[src/rtl/linear_router_node_if.sv]
// Flit link between router nodes: data plus a cs/ready handshake.
// A transfer happens on a rising edge where cs and ready are both high.
interface linear_router_node_if #(
   parameter int unsigned DATA_W = 32
);
   logic [DATA_W-1:0] data;
   logic              cs;
   logic              ready;

   modport master (output data, output cs, input ready);
   modport slave  (input data, input cs, output ready);
endinterface

[src/rtl/linear_router_node.sv]
// One hop of a linear router chain: three input FIFOs, destination routing and
// round-robin arbitrated, registered outputs that tolerate downstream stalls.
module linear_router_node #(
   parameter int unsigned DATA_W  = 32,
   parameter int unsigned ADDR_W  = 4,
   parameter int unsigned DEPTH   = 4,
   parameter int unsigned NODE_ID = 0
) (
   input  logic                  clk,
   input  logic                  reset,
   linear_router_node_if.slave   in_left,
   linear_router_node_if.slave   in_right,
   linear_router_node_if.slave   in_local,
   linear_router_node_if.master  out_left,
   linear_router_node_if.master  out_right,
   linear_router_node_if.master  out_local,
   output logic [2:0]            overflow_err
);
   localparam int unsigned PtrW = $clog2(DEPTH);
   localparam int unsigned CntW = PtrW + 1;
   localparam logic [ADDR_W-1:0] MyAddr = ADDR_W'(NODE_ID);

   // Port index 0 = left, 1 = right, 2 = local, for inputs and outputs alike.
   logic [DATA_W-1:0] in_data [3];
   logic [2:0]        in_cs;
   logic [2:0]        in_ready;
   logic [2:0]        out_ready;

   logic [DATA_W-1:0] mem_q      [3][DEPTH];
   logic [PtrW-1:0]   wr_ptr_q   [3];
   logic [PtrW-1:0]   rd_ptr_q   [3];
   logic [CntW-1:0]   count_q    [3];
   logic [DATA_W-1:0] out_data_q [3];
   logic [2:0]        out_cs_q;
   logic [1:0]        rr_ptr_q   [3];

   logic [DATA_W-1:0] head      [3];
   logic [ADDR_W-1:0] dest      [3];
   logic [2:0]        req       [3];
   logic [1:0]        grant_idx [3];
   logic [2:0]        grant_vld;
   logic [2:0]        push;
   logic [2:0]        pop;

   assign in_data[0] = in_left.data;
   assign in_data[1] = in_right.data;
   assign in_data[2] = in_local.data;
   assign in_cs      = {in_local.cs, in_right.cs, in_left.cs};
   assign out_ready  = {out_local.ready, out_right.ready, out_left.ready};

   assign in_left.ready  = in_ready[0];
   assign in_right.ready = in_ready[1];
   assign in_local.ready = in_ready[2];

   assign out_left.data  = out_data_q[0];
   assign out_right.data = out_data_q[1];
   assign out_local.data = out_data_q[2];
   assign out_left.cs    = out_cs_q[0];
   assign out_right.cs   = out_cs_q[1];
   assign out_local.cs   = out_cs_q[2];

   function automatic logic [1:0] rr_idx(input logic [1:0] base, input logic [1:0] k);
      logic [2:0] s;
      s = {1'b0, base} + {1'b0, k};
      return (s >= 3'd3) ? 2'(s - 3'd3) : s[1:0];
   endfunction

   always_comb begin
      for (int o = 0; o < 3; o++) req[o] = '0;
      for (int i = 0; i < 3; i++) begin
         in_ready[i] = (count_q[i] != CntW'(DEPTH));
         push[i]     = in_cs[i] & in_ready[i];
         head[i]     = mem_q[i][rd_ptr_q[i]];
         dest[i]     = head[i][DATA_W-1 -: ADDR_W];
         if (count_q[i] != '0) begin
            if (dest[i] == MyAddr)     req[2][i] = 1'b1;
            else if (dest[i] > MyAddr) req[1][i] = 1'b1;
            else                       req[0][i] = 1'b1;
         end
      end
   end

   // Each head requests one output only, so grants from different outputs never collide.
   always_comb begin
      pop = '0;
      for (int o = 0; o < 3; o++) begin
         grant_vld[o] = 1'b0;
         grant_idx[o] = '0;
         if (!out_cs_q[o] || out_ready[o]) begin
            for (int k = 0; k < 3; k++) begin
               if (!grant_vld[o] && req[o][rr_idx(rr_ptr_q[o], 2'(k))]) begin
                  grant_vld[o] = 1'b1;
                  grant_idx[o] = rr_idx(rr_ptr_q[o], 2'(k));
               end
            end
         end
         if (grant_vld[o]) pop[grant_idx[o]] = 1'b1;
      end
   end

   always_ff @(posedge clk) begin
      for (int i = 0; i < 3; i++) begin
         if (push[i]) mem_q[i][wr_ptr_q[i]] <= in_data[i];
      end
   end

   always_ff @(posedge clk or posedge reset) begin
      if (reset) begin
         for (int i = 0; i < 3; i++) begin
            wr_ptr_q[i]   <= '0;
            rd_ptr_q[i]   <= '0;
            count_q[i]    <= '0;
            out_data_q[i] <= '0;
            rr_ptr_q[i]   <= '0;
         end
         out_cs_q     <= '0;
         overflow_err <= '0;
      end else begin
         for (int i = 0; i < 3; i++) begin
            if (push[i]) wr_ptr_q[i] <= wr_ptr_q[i] + 1'b1;
            if (pop[i])  rd_ptr_q[i] <= rd_ptr_q[i] + 1'b1;
            count_q[i] <= count_q[i] + CntW'(push[i]) - CntW'(pop[i]);
            if (in_cs[i] && !in_ready[i]) overflow_err[i] <= 1'b1;
         end
         for (int o = 0; o < 3; o++) begin
            if (grant_vld[o]) begin
               out_data_q[o] <= head[grant_idx[o]];
               out_cs_q[o]   <= 1'b1;
               rr_ptr_q[o]   <= rr_idx(grant_idx[o], 2'd1);
            end else if (out_ready[o]) begin
               out_cs_q[o] <= 1'b0;
            end
         end
      end
   end
endmodule

[src/flat_wrapper.sv]
// flat-port wrapper written by rule: the top's interface ports become plain ports
module linear_router_node_flat 
#(
   parameter int unsigned DATA_W  = 32,
   parameter int unsigned ADDR_W  = 4,
   parameter int unsigned DEPTH   = 4,
   parameter int unsigned NODE_ID = 0
)
  (clk, reset, overflow_err, in_left_data, in_left_cs, in_left_ready, in_right_data, in_right_cs, in_right_ready, in_local_data, in_local_cs, in_local_ready, out_left_data, out_left_cs, out_left_ready, out_right_data, out_right_cs, out_right_ready, out_local_data, out_local_cs, out_local_ready);
  linear_router_node_if #(.DATA_W(DATA_W)) in_left_i ();
  linear_router_node_if #(.DATA_W(DATA_W)) in_right_i ();
  linear_router_node_if #(.DATA_W(DATA_W)) in_local_i ();
  linear_router_node_if #(.DATA_W(DATA_W)) out_left_i ();
  linear_router_node_if #(.DATA_W(DATA_W)) out_right_i ();
  linear_router_node_if #(.DATA_W(DATA_W)) out_local_i ();
  input  logic clk;
  input  logic reset;
  output logic [2:0] overflow_err;
  input wire logic [$bits(in_left_i.data)-1:0] in_left_data;
  input wire logic [$bits(in_left_i.cs)-1:0] in_left_cs;
  output wire logic [$bits(in_left_i.ready)-1:0] in_left_ready;
  input wire logic [$bits(in_right_i.data)-1:0] in_right_data;
  input wire logic [$bits(in_right_i.cs)-1:0] in_right_cs;
  output wire logic [$bits(in_right_i.ready)-1:0] in_right_ready;
  input wire logic [$bits(in_local_i.data)-1:0] in_local_data;
  input wire logic [$bits(in_local_i.cs)-1:0] in_local_cs;
  output wire logic [$bits(in_local_i.ready)-1:0] in_local_ready;
  output wire logic [$bits(out_left_i.data)-1:0] out_left_data;
  output wire logic [$bits(out_left_i.cs)-1:0] out_left_cs;
  input wire logic [$bits(out_left_i.ready)-1:0] out_left_ready;
  output wire logic [$bits(out_right_i.data)-1:0] out_right_data;
  output wire logic [$bits(out_right_i.cs)-1:0] out_right_cs;
  input wire logic [$bits(out_right_i.ready)-1:0] out_right_ready;
  output wire logic [$bits(out_local_i.data)-1:0] out_local_data;
  output wire logic [$bits(out_local_i.cs)-1:0] out_local_cs;
  input wire logic [$bits(out_local_i.ready)-1:0] out_local_ready;
  assign in_left_i.data = in_left_data;
  assign in_left_i.cs = in_left_cs;
  assign in_left_ready = in_left_i.ready;
  assign in_right_i.data = in_right_data;
  assign in_right_i.cs = in_right_cs;
  assign in_right_ready = in_right_i.ready;
  assign in_local_i.data = in_local_data;
  assign in_local_i.cs = in_local_cs;
  assign in_local_ready = in_local_i.ready;
  assign out_left_data = out_left_i.data;
  assign out_left_cs = out_left_i.cs;
  assign out_left_i.ready = out_left_ready;
  assign out_right_data = out_right_i.data;
  assign out_right_cs = out_right_i.cs;
  assign out_right_i.ready = out_right_ready;
  assign out_local_data = out_local_i.data;
  assign out_local_cs = out_local_i.cs;
  assign out_local_i.ready = out_local_ready;
  linear_router_node #(.DATA_W(DATA_W), .ADDR_W(ADDR_W), .DEPTH(DEPTH), .NODE_ID(NODE_ID)) u_core (.clk(clk), .reset(reset), .in_left(in_left_i), .in_right(in_right_i), .in_local(in_local_i), .out_left(out_left_i), .out_right(out_right_i), .out_local(out_local_i), .overflow_err(overflow_err));
endmodule
[config.mk]
export PLATFORM = ihp-sg13g2
export DESIGN_NAME = linear_router_node_flat
export DESIGN_NICKNAME = d
export VERILOG_FILES = /design/src/rtl/linear_router_node_if.sv /design/src/rtl/linear_router_node.sv /design/src/flat_wrapper.sv
export SDC_FILE = /design/constraint.sdc
export NUM_CORES = 1
export LEC_CHECK = 0
export BUFFER_PORTS_ARGS = -buffer_cell sg13g2_buf_4
export CAP_MARGIN = 10
export CORE_ASPECT_RATIO = 0.75
export CORE_MARGIN = 25
export CORE_UTILIZATION = 50
export DETAILED_ROUTE_END_ITERATION = 12
export MAX_ROUTING_LAYER = Metal4
export PLACE_DENSITY = 0.85
export SYNTH_ARGS = -nofsm -noshare
export SYNTH_HDL_FRONTEND = slang
export SYNTH_SLANG_ARGS = --single-unit
[constraint.sdc]
create_clock -name clk -period 2.1 [get_ports clk]
set_input_delay 0.21 -clock clk [delete_from_list [all_inputs] [get_ports clk]]
set_output_delay 0.21 -clock clk [all_outputs]
set_load 0.01 [all_outputs]
After elaboration in Yosys (flattened, before gate mapping)
Memories as Yosys holds them, arrays and structs flattened.
Cells that the tools add are included.

storage, ports and cells
  flip-flop bits (word level) = 129
  latch bits = 0
  memory bits (writable) = 384
  bits in read-only memories = 0
  input bits = 104
  output and inout port bits = 105
  logic and storage cells = 282
  memories = 1

memory list
  name          words  bits a word  read ports  clocked after memory_dff  write ports  line                      text
  u_core.mem_q  3      128          3           0                         3            linear_router_node.sv:29  logic [DATA_W-1:0] mem_q [3][DEPTH];

cells by class
  add/sub/neg operators = 33
  $mul = 0
  div/mod/pow operators = 0
  magnitude comparators = 42
  equal/unequal tests = 3
  shift operators = 0
  muxes and demuxes = 129
  bitwise gates (word level) = 14
  reduce and logical (&&, ||, !) cells = 39

operators by type and width
  kind                 number
  $mux 32              15
  $bmux 32 s2          6
  $mux 128             3
  $demux 32 s2         3
  $mux 1               63
  $mux 2               24
  $lt 2x3->1 const B   12
  $ge 3x2->1 const B   9
  $ge 3x3->1 const B   9
  $not 2->3            9
  $sub 2x2->2 const B  12
  $add 2x1->3 const B  6
  $bmux 1 s2           9
  $logic_and 1x1->1    15
  $add 2x1->2 const B  6
  $gt 4x1->1 const B   3
  $logic_not 1->1      12
  $logic_not 4->1      3
  $add 2x2->3 const B  3
  $add 3x1->3          3
  $lt 3x1->1 const B   3
  $mux 3               3
  $ne 3x3->1 const B   3
  $reduce_bool 3->1    3
  8 further kinds      23

Logic depth before layout (Yosys ltp)
Gate-level depths: netlist of run 1.

  depth in word-level cells = 30
  depth in mapped cells = 12
  mapped depth without buffers = 7

Worst setup path after synthesis of run 1
OpenSTA, ideal clock, no wires.

  kind = reg-to-reg
  start = register u_core.rd_ptr_q[4] in the netlist's numbering
  end = register u_core.count_q[7] in the netlist's numbering
  data arrival time = 1654 ps
  required time = 1962 ps
  path slack = 308 ps
  cell stages (with the launch flop) = 12
  clock period less this slack = 1792 ps
  cell sequence = dfrbpq_1 > buf_16 > mux4_1 > or4_1 > buf_4 > a221oi_1 > nand2_1 > buf_4 > a22oi_1 > buf_8 > mux2_1 > a221oi_1

between the ends
  cells in the longest elaborated chain, start to end = 30

RTL lines
  item                                          line                       text
  start, declared                               linear_router_node.sv:31   logic [PtrW-1:0] rd_ptr_q [3];
  start signal, assigned by index               linear_router_node.sv:121  if (pop[i]) rd_ptr_q[i] <= rd_ptr_q[i] + 1'b1;
  $not 2->3 (implied by the code) *             linear_router_node.sv:73   head[i] = mem_q[i][rd_ptr_q[i]];
  $bmux 32 s2 *                                 linear_router_node.sv:73
  $mux 32 (implied by the code) * (2 in a row)  linear_router_node.sv:73
  $gt 4x1->1                                    linear_router_node.sv:77   else if (dest[i] > MyAddr) req[1][i] = 1'b1;
  $mux 1                                        linear_router_node.sv:77
  $mux 1                                        linear_router_node.sv:76   if (dest[i] == MyAddr) req[2][i] = 1'b1;
  $mux 1                                        linear_router_node.sv:75   if (count_q[i] != '0) begin
  $bmux 1 s2                                    linear_router_node.sv:91   if (!grant_vld[o] && req[o][rr_idx(rr_ptr_q[o], 2'(k))]) begin
  [... 13 more ...]                             n/a
  $mux 1 (implied by the code)                  linear_router_node.sv:97   if (grant_vld[o]) pop[grant_idx[o]] = 1'b1;
  $demux 1 s2                                   linear_router_node.sv:97
  $mux 3                                        linear_router_node.sv:97
  $or 3x3->3 (no source line)                   n/a
  $mux 3                                        linear_router_node.sv:97
  $or 3x3->3 (no source line)                   n/a
  $mux 3 *                                      linear_router_node.sv:97
  $sub 3x1->3 *                                 linear_router_node.sv:122  count_q[i] <= count_q[i] + CntW'(push[i]) - CntW'(pop[i]);
  end signal, assigned by index                 linear_router_node.sv:122
  end, declared                                 linear_router_node.sv:32   logic [CntW-1:0] count_q [3];

Mark *: on every way between the ends. The rest lies on a longest branch, timed or not. The select of a mux whose other input is x is not followed.
A chain may end at the register's enable or synchronous reset.

Worst setup path in the final report of run 1
  start = register u_core.rd_ptr_q[0] in the netlist's numbering
  end = register u_core.out_data_q (netlist bit u_core.out_local.data[11])

between the ends
  cells in the longest elaborated chain, start to end = 23

RTL lines
  item                                          line                       text
  $not 2->3 (implied by the code) *             linear_router_node.sv:73
  $bmux 32 s2 *                                 linear_router_node.sv:73
  $mux 32 (implied by the code) * (2 in a row)  linear_router_node.sv:73
  $logic_not 4->1                               linear_router_node.sv:76
  $mux 1                                        linear_router_node.sv:76
  $mux 1                                        linear_router_node.sv:75
  $bmux 1 s2                                    linear_router_node.sv:91
  $mux 1 (implied by the code)                  linear_router_node.sv:91
  [... 5 more ...]                              n/a
  $mux 1                                        linear_router_node.sv:89   if (!out_cs_q[o] || out_ready[o]) begin
  $logic_not 1->1                               linear_router_node.sv:91
  $logic_and 1x1->1                             linear_router_node.sv:91
  $mux 2                                        linear_router_node.sv:91
  $mux 2                                        linear_router_node.sv:89
  $not 2->3 (implied by the code)               linear_router_node.sv:127  out_data_q[o] <= head[grant_idx[o]];
  $bmux 32 s2                                   linear_router_node.sv:127
  $mux 32 (implied by the code) (2 in a row)    linear_router_node.sv:127
  end signal, assigned by index                 linear_router_node.sv:127
  end, declared                                 linear_router_node.sv:33   logic [DATA_W-1:0] out_data_q [3];

Marks and branches as above.

==> results.json, run 1 <==
{
  "status": "complete, but fails checks",
  "violations": "max-fanout violations",
  "crit_fanout": 8,
  "slowest_stage": "mux4_1",
  "start_util": 0.5085,
  "clk_latency_ns": 0.32,
  "dp_hpwl_um": 65210,
  "final_cell_area_um2": 49460,
  "grt_max_degree": 17,
  "grt_pass1_vias": 15072,
  "cts_tree": "built",
  "cts_buffer_depth": 3,
  "synth-seq-cells": 478,
  "gp_congestion": 0.6329,
  "ant_nets": 0,
  "avgViaCountPerCell": 6.353,
  "setup_viol": 0,
  "max_stage_delay_ns": 0.33,
  "yosysWarnings": 2,
  "cap_viol_max_count": 0,
  "drt_wl_total_um": 84080,
  "fmax_mhz": 499.6,
  "power.leakage_nw": 2264,
  "drv_fanout": 1,
  "h-tree-depth": 4,
  "antenna_found_initial": 0,
  "cts_root_buf": "buf_16",
  "irDropWorstVdd_mv": 13.28,
  "post-route-util": 0.6263,
  "wl_per_cell_um": 37.35,
  "numCtsBuffers": 77,
  "ys_seq_area_frac": 0.5832,
  "critPathRequiredTime_ns": 2.28,
  "dr.pass1.iters": 5,
  "layout-area-overhead-vs-synth_pct": 23.17,
  "finalClockSkew_ns": 0.009033,
  "num_tap_cells": 0,
  "drc": 0,
  "diodes": 0,
  "nFillCells": 3519,
  "grt_use_total": 0.1316,
  "coreArea_um2": 78960,
  "pre_cts_slack_ns": -0.02922,
  "num_rows": 64,
  "avgSynthCellArea_um2": 25.74,
  "boundaryPins": 209,
  "crit_type": "flip-flop to flip-flop",
  "vias": 14301,
  "overflow": 0,
  "grt_pass1_wl_um": 122900,
  "clkSinkCount": 478,
  "die_w_um": 377.2,
  "path_cells": "mux4_1, or4_1, a221oi_1, and2_1, buf_2, buf_1, a22oi_1, a21oi_1",
  "fin_crit_ns": 2.002,
  "drt_iter0_drc": 805,
  "nets": 2352,
  "netlist_instances": 1560,
  "worst_slack_ns": 0.09821,
  "final_common_cell": "dfrbpq_1",
  "placed_cell_area_um2": 45680,
  "arrival_ns": 2.18,
  "power_density_nw_per_um2": 884.7,
  "hp-class": "input pin to flip-flop",
  "hold_viol": 0,
  "start_kind": "flip-flop",
  "dieArea_um2": 111400,
  "synthDistinctLibCells": 36,
  "post-route-period-util": 0.9532,
  "dieHeight_um": 295.4,
  "io_buffers": 174,
  "end_kind": "flip-flop",
  "mostFrequentLayoutCells": "472 x dfrbpq_1, 436 x mux2_1, 384 x tiehi",
  "syn_area_um2": 40150,
  "clk_pin_slew_ns": 0.02,
  "maxSlewViolCount": 0,
  "synth_ff_type": "dfrbpq_1",
  "slew_headroom": 0.7416,
  "drive_above_1_share": 0.1408,
  "max_slew.worst_pin.slew_ns": 0.6479,
  "p_total_mw": 43.76
}
## layer usage
layer | global-route usage | part of all wire | wire, µm
Metal5 | - | 0 | 0
Metal4 | 0.002246 | 0.029 | 2480
Metal2 | 0.2504 | 0.57 | 47560
Metal3 | 0.1401 | 0.40 | 34040
## path summary, 6_finish.rpt
path	depth (start not counted)	to	slack, ns	start
worst min register to register	1	u_core.out_local.data[28]	0.27	u_core.out_local.data[28]
worst min-delay path	2	u_core.mem_q[0][22]	0.1	in_left_data[22]
worst max-delay path	8	u_core.out_local.data[11]	0.1	u_core.rd_ptr_q[0]
max in group asynchronous	4	u_core.out_local.data[2]	1.16	reset
min in group asynchronous	3	u_core.rd_ptr_q[1]	0.47	reset
worst max register to register	8	u_core.out_local.data[11]	0.1	u_core.rd_ptr_q[0]
## metrics by stage
step           instances  hold slack [ns]   TNS (ns)
2_1_floorplan       1975           0.2811          0
3_3_place_gp        2162           0.2690          0
3_5_place_dp        2162           0.2701    -0.1646
4_1_cts             2244          0.03755          0
5_1_grt             2251          0.03447  -0.008230
6_report            2251          0.09591          0
## flip-flops by register name, indices dropped and copies added, names as in the netlist
| name | flops |
|---|---|
| u_core.mem_q | 384 |
| u_core.out_local.data | 32 |
| u_core.out_right.data | 32 |
| u_core.count_q | 9 |
| u_core.rd_ptr_q | 6 |
| u_core.wr_ptr_q | 6 |
| u_core.rr_ptr_q | 4 |
| u_core.overflow_err | 3 |
| u_core.out_cs_q | 2 |
## timing repair
item                       CTS  global route
hold buffers                 0             0
pin swaps                    0             6
setup endpoints to repair   11            56
gates resized for setup      1             9
setup buffers                0             7
## synth_stat cells, types with 2 or more instances
cell type	instances	area (µm²)
xor2_1	7	101.6
nand2_1	34	246.8
xnor2_1	14	203.2
or4_1	3	43.55
nor3_1	8	72.58
dfrbpq_1	478	23420
a221oi_1	19	275.8
inv_1	17	92.53
buf_4	9	130.6
mux4_1	96	3658
a21oi_1	47	426.4
nand3b_1	2	25.40
o21ai_1	40	362.9
a22oi_1	51	553.3
nand4_1	2	21.77
buf_8	8	188.7
or2_1	3	27.22
nand2b_1	8	72.58
a21o_1	7	88.91
and2_1	11	99.79
nor2_1	65	471.7
buf_1	112	812.9
buf_2	43	390.1
nor4_2	3	65.32
mux2_1	436	7911
nor2b_1	14	127.0
nand2_2	2	21.77
nand3_1	13	117.9
## final cells by class
type,count,area (µm²),area share
Timing Repair Buffer,367,4159,0.08409
Clock inverter,1,7.258,0.0001467
Clock buffer,81,3674,0.07429
Sequential cell,478,23430,0.4737
Tie cell,417,3026,0.06119
Inverter,17,92.53,0.001871
Multi-Input combinational cell,890,15070,0.3047
## critical path, delay by kind of cell (launching register included)
family | cells | cell delay, ns
simple gates | 2 | 0.50
compound gates | 3 | 0.42
buf+inv | 2 | 0.34
mux | 1 | 0.33
flops | 1 | 0.26
## power breakdown
group | switching (mW) | total [mW] | internal [mW]
logic | 6.73 | 14.7 | 7.97
clock network | 2.77 | 8.38 | 5.60
registers | 1.88 | 20.7 | 18.8
## logic make-up after synthesis
kind of cell    count (synthesis)  share of synthesized area
compound gates                164                    0.04252
xor+xnor                       21                   0.007592
buf+inv                       190                    0.04135
flops                         478                     0.5832
mux                           532                     0.2881
other cells                     2                  0.0003615
simple gates                  173                    0.03683
Note: power is estimated with default switching activity, not from simulation.
==> inputs of run 2 (changes only) <==
--- a/config.mk
+++ b/config.mk
@@ -12,7 +12,7 @@
 export CORE_UTILIZATION = 50
 export DETAILED_ROUTE_END_ITERATION = 12
 export MAX_ROUTING_LAYER = Metal4
-export PLACE_DENSITY = 0.85
+export PLACE_DENSITY = 0.82
 export SYNTH_ARGS = -nofsm -noshare
 export SYNTH_HDL_FRONTEND = slang
 export SYNTH_SLANG_ARGS = --single-unit
==> constraint.sdc (replaced) <==
create_clock -name clk -period 2.6 [get_ports clk]
set_input_delay 0.26 -clock clk [delete_from_list [all_inputs] [get_ports clk]]
set_output_delay 0.26 -clock clk [all_outputs]
set_load 0.01 [all_outputs]
==> run 2 against run 1 <==
Effect of this change:
- the flow still finishes with violations (max-fanout violations)
- highest routed layer unchanged
- largest cell class unchanged
- final cell count down 1.3%
- non-clock buffer count down 30
- cell area down 0.81%
- power down 20%
- first-iteration DRC count up 5.7%
==> results.json, run 2 (same netlist as run 1, synthesis figures left out) <==
{
  "vias": 14097,
  "setup_viol": 0,
  "post-route-util": 0.6213,
  "fmax_mhz": 411.9,
  "wl_metal2_um": 46870,
  "power.leakage_nw": 2288,
  "drc": 0,
  "wl_metal3_um": 33720,
  "irDropWorstVdd_mv": 16.35,
  "drv_fanout": 1,
  "numCtsBuffers": 77,
  "grt_pass1_vias": 15135,
  "timing.setup.tns_ns": 0,
  "hold_start": "in_right_data[20]",
  "end_kind": "flip-flop",
  "cts_hold_buf": 0,
  "dieArea_um2": 111400,
  "cts_resized": 0,
  "mostFrequentLayoutCells": "478 x dfrbpq_1, 436 x mux2_1, 384 x tiehi",
  "wl_metal4_um": 2148,
  "wl_per_cell_um": 37.25,
  "post-route-period-util": 0.9338,
  "num_tap_cells": 0,
  "drt_wl_total_um": 82740,
  "start_util": 0.5085,
  "worst_slack_ns": 0.1722,
  "grt_setup_unrepaired": "no",
  "layout-area-overhead-vs-synth_pct": 22.17,
  "multi_input_area_um2": 15060,
  "start_kind": "flip-flop",
  "nets": 2322,
  "violations": "max-fanout violations",
  "fin_crit_ns": 2.428,
  "crit_fanout": 6,
  "critPathRequiredTime_ns": 2.78,
  "avgViaCountPerCell": 6.347,
  "slew_headroom": 0.7531,
  "dp_cells": 2139,
  "cts_root_buf": "buf_16",
  "drt_iter0_drc": 851,
  "dieHeight_um": 295.4,
  "cts_tree": "built",
  "clk_pin_slew_ns": 0.02,
  "pre_cts_slack_ns": 0.2732,
  "boundaryPins": 209,
  "die_w_um": 377.2,
  "clk_latency_ns": 0.32,
  "io_buffers": 174,
  "holdWs_ns": 0.1473,
  "diodes": 0,
  "max_slew.worst_pin.slew_ns": 0.6191,
  "maxSlewViolCount": 0,
  "final_common_cell": "dfrbpq_1",
  "grt_pass1_wl_um": 122700,
  "power_density_nw_per_um2": 715.8,
  "status": "complete, but fails checks",
  "startpoint": "u_core.rd_ptr_q[4]",
  "postCtsSetupBuffers": 0,
  "crit_type": "flip-flop to flip-flop",
  "finalClockSkew_ns": 0.008166,
  "regArea_um2": 23420,
  "drive_above_1_share": 0.1270,
  "coreArea_um2": 78960,
  "dr.pass1.iters": 4,
  "clkSinkCount": 478,
  "hold_viol": 0,
  "num_rows": 64,
  "hp-class": "input pin to flip-flop",
  "largest_register_ffs": 384,
  "dp_hpwl_um": 63780,
  "arrival_ns": 2.61,
  "antenna_found_initial": 0,
  "cts_buffer_depth": 3,
  "ant_nets": 0,
  "gp_congestion": 0.6213,
  "cap_viol_max_count": 0,
  "r2r_start": "u_core.rd_ptr_q[4]",
  "nFillCells": 3522,
  "h-tree-depth": 4,
  "finalNonFillerCells": 2221,
  "overflow": 0,
  "grt_use_total": 0.1309,
  "grt_max_degree": 17
}
==> run 2: per-layer routing <==
metal / part of all wire / GRT usage / up-vias
Metal1: - / - / 7066
Metal2: 0.57 / 0.2456 / 6711
Metal3: 0.41 / 0.1418 / 320
Metal4: 0.026 / 0.002658 / 0
Metal5: 0 / - / -
==> run 2: worst paths after layout <==
| check | endpoint | slack, ns | cells past startpoint |
|---|---|---|---|
| setup / recovery | u_core.out_right.data[17] | 0.17 | 9 |
| hold / removal | u_core.mem_q[0][180] | 0.15 | 2 |
| setup reg to reg | u_core.out_right.data[17] | 0.17 | 9 |
| hold reg to reg | u_core.out_local.data[30] | 0.27 | 1 |
| max in group asynchronous | u_core.out_right.data[5] | 1.61 | 5 |
| min in group asynchronous | u_core.rd_ptr_q[1] | 0.31 | 2 |
==> run 2: layout make-up <==
| type | instances | area share |
|---|---|---|
| multi-input cells | 890 | 0.3070 |
| tie cells | 417 | 0.06169 |
| inverters | 17 | 0.001886 |
| flip-flops and latches | 478 | 0.4773 |
| clock inverters | 1 | 0.0001479 |
| clock buffers | 81 | 0.07490 |
| repair buffers | 337 | 0.07701 |
==> run 2: worst max-delay path: stages (launching register included) <==
cell,delay [ns]
dfrbpq_1,0.37
mux4_1,0.36
or4_1,0.28
a221oi_1,0.22
nand3_1,0.25
buf_1,0.22
buf_1,0.21
mux2_1,0.19
a22oi_1,0.07
a21oi_1,0.11
==> run 2: report_power, final <==
group          total, mW  switching (mW)  internal (mW)
registers           16.7            1.53           15.2
clock network       6.76            2.23           4.52
logic               11.6            5.38           6.26
==> run 2: metrics by stage <==
step | power [mW] | instance area, µm²
2_1_floorplan | 24.66 | 43160
3_3_place_gp | 27.72 | 45370
3_5_place_dp | 28.15 | 45370
4_1_cts | 35.04 | 49060
5_1_grt | 36.45 | 49060
6_report | 35.11 | 49060
==> inputs of run 3 (changes only) <==
--- a/config.mk
+++ b/config.mk
@@ -9,10 +9,10 @@
 export CAP_MARGIN = 10
 export CORE_ASPECT_RATIO = 0.75
 export CORE_MARGIN = 25
-export CORE_UTILIZATION = 50
+export CORE_UTILIZATION = 59
 export DETAILED_ROUTE_END_ITERATION = 12
 export MAX_ROUTING_LAYER = Metal4
-export PLACE_DENSITY = 0.82
+export PLACE_DENSITY = 0.93
 export SYNTH_ARGS = -nofsm -noshare
 export SYNTH_HDL_FRONTEND = slang
 export SYNTH_SLANG_ARGS = --single-unit
==> run 3 against run 2 <==
Effect of this change:
- the run still ends with max-fanout violations unresolved
- sequential share of layout area barely moved
- non-clock buffer count fell by 8
- sequential power is essentially flat
- fmax down 0.23%
- worst setup slack worse by 0.0055 ns
- hold slack worse by 0.0033 ns
- die area down 13%
- wire length increased by 5.5%
==> results.json, run 3 (same netlist as run 1, synthesis figures left out) <==
{
  "crit_type": "flip-flop to flip-flop",
  "gp_congestion": 0.6874,
  "io_buffers": 174,
  "drc": 0,
  "min_to": "u_core.mem_q[0][62]",
  "status": "complete, but fails checks",
  "drt_wl_total_um": 87290,
  "setup_viol": 0,
  "p_comb_frac": 0.333,
  "fin_crit_ns": 2.433,
  "overflow": 0,
  "coreArea_um2": 67010,
  "drive_above_1_share": 0.1288,
  "boundaryPins": 209,
  "largest_register_ffs": 384,
  "seqPwrFrac": 0.476,
  "r2r_cells": 9,
  "ant_nets": 0,
  "reg2reg_slack_ns": 0.17,
  "drt_iter0_drc": 1010,
  "die_w_um": 351.2,
  "grt_use_total": 0.1594,
  "avgViaCountPerCell": 6.560,
  "post-route-util": 0.7315,
  "dieHeight_um": 275.9,
  "maxSlewViolCount": 0,
  "dieArea_um2": 96910,
  "hold_viol": 0,
  "start_util": 0.5992,
  "end_kind": "flip-flop",
  "clk_latency_ns": 0.32,
  "cts_tree": "built",
  "power.internal_mw": 25.90,
  "cap_viol_max_count": 0,
  "numCtsBuffers": 77,
  "grt_pass1_wl_um": 128400,
  "vias": 14517,
  "grt_max_degree": 17,
  "hp-class": "input pin to flip-flop",
  "dp_hpwl_um": 65470,
  "fmax_mhz": 411.0,
  "holdPathStages": 2,
  "clkPwrFrac": 0.191,
  "critPathRequiredTime_ns": 2.79,
  "num_rows": 59,
  "clk_pin_slew_ns": 0.02,
  "nFillCells": 2391,
  "finalClockSkew_ns": 0.01086,
  "switching_share": 0.2681,
  "dr.pass1.iters": 5,
  "hold_start": "in_left_data[30]",
  "wl_metal3_um": 38340,
  "power.leakage_nw": 1583,
  "post-route-period-util": 0.9359,
  "r2r_start": "u_core.rd_ptr_q[4]",
  "power.switching_mw": 9.486,
  "start_kind": "flip-flop",
  "num_tap_cells": 0,
  "regArea_um2": 23420,
  "r2r_end": "u_core.out_right.data[14]",
  "wl_metal2_um": 45140,
  "irDropWorstVdd_mv": 16.33,
  "mostFrequentLayoutCells": "478 x dfrbpq_1, 436 x mux2_1, 384 x tiehi",
  "h-tree-depth": 4,
  "wl_per_cell_um": 39.44,
  "slew_headroom": 0.7284,
  "cts_root_buf": "buf_16",
  "antenna_found_initial": 0,
  "drv_fanout": 1,
  "arrival_ns": 2.62,
  "grt_setup_unrepaired": "no",
  "cts_resized": 0,
  "violations": "max-fanout violations",
  "diodes": 0,
  "layout-area-overhead-vs-synth_pct": 22.09,
  "clkSinkCount": 478,
  "cts_buffer_depth": 3,
  "grt_pass1_vias": 15491,
  "timing.setup.tns_ns": 0,
  "multi_input_area_um2": 15060,
  "power_density_nw_per_um2": 721.9,
  "final_common_cell": "dfrbpq_1",
  "max_slew.worst_pin.slew_ns": 0.6811,
  "wl_metal4_um": 3810,
  "nets": 2314,
  "crit_fanout": 8
}
==> run 3: cell count changes in the layout (fill, tap and decap cells not counted), sizes merged <==
cell  change
buf       -8
==> run 3: area by class of cell <==
cell class,instances,area share
tie,417,0.06174
multi-input combinational,890,0.3072
clock inverter,1,0.0001480
sequential,478,0.4777
clock buffer,81,0.07495
inverter,17,0.001888
timing repair buffer,329,0.07636
==> run 3: worst max-delay path, stage by stage (launching register included) <==
cell,delay (ns)
dfrbpq_1,0.37
mux4_1,0.39
or4_1,0.28
a221oi_1,0.22
nand3_1,0.24
buf_2,0.21
buf_1,0.21
mux2_1,0.18
a22oi_1,0.12
a21oi_1,0.09
==> run 3: how the worst max path moves through the flow <==
stage                                  start                         to  slack, ns  cells after the start
after floorplan                        reset          u_core.count_q[0]       0.51                      1
after global placement    u_core.rd_ptr_q[2]   u_core.out_local.data[3]       0.35                      8
after detailed placement  u_core.rd_ptr_q[4]   u_core.out_right.data[0]       0.23                      9
after CTS                 u_core.rd_ptr_q[4]  u_core.out_right.data[11]       0.14                      8
after global routing      u_core.rd_ptr_q[4]  u_core.out_right.data[14]       0.04                      9
final                     u_core.rd_ptr_q[4]  u_core.out_right.data[14]       0.17                      9
==> run 3: timing repair <==
action / in CTS / in global routing
hold buffers: 0 / 0
setup endpoints to repair: 0 / 1
hold endpoints to repair: 0 / 0
setup buffers: 0 / 1
==> run 3: power groups by stage <==
| stage | logic (mW) | registers, mW | clock network (mW) |
|---|---|---|---|
| after floorplan | 8.54 | 16.1 | 0 |
| after global placement | 11.0 | 16.6 | 0 |
| after detailed placement | 11.3 | 16.8 | 0 |
| after CTS | 11.6 | 16.8 | 6.76 |
| after global routing | 12.5 | 17.1 | 7.02 |
| final | 11.8 | 16.8 | 6.77 |
==> run 3: through the flow <==
| stage | setup slack, ns | cell area, µm² | total power, mW | cells | hold WS [ns] |
|---|---|---|---|---|---|
| after floorplan | 0.5106 | 43160 | 24.66 | 1975 | 0.2811 |
| after global placement | 0.3468 | 45330 | 27.60 | 2130 | 0.2683 |
| final | 0.1667 | 49020 | 35.39 | 2213 | 0.1440 |
| after detailed placement | 0.2320 | 45330 | 28.17 | 2130 | 0.2697 |
| after global routing | 0.03676 | 49020 | 36.59 | 2213 | 0.09554 |
| after CTS | 0.1386 | 49010 | 35.21 | 2212 | 0.09077 |
==> run 3: per-layer routing <==
| layer | GRT usage | vias to the layer above | share of wire |
|---|---|---|---|
| Metal2 | 0.2833 | 6948 | 0.52 |
| Metal3 | 0.1827 | 526 | 0.44 |
| Metal4 | 0.006570 | 0 | 0.044 |
| Metal1 | - | 7043 | - |
| Metal5 | - | - | 0 |
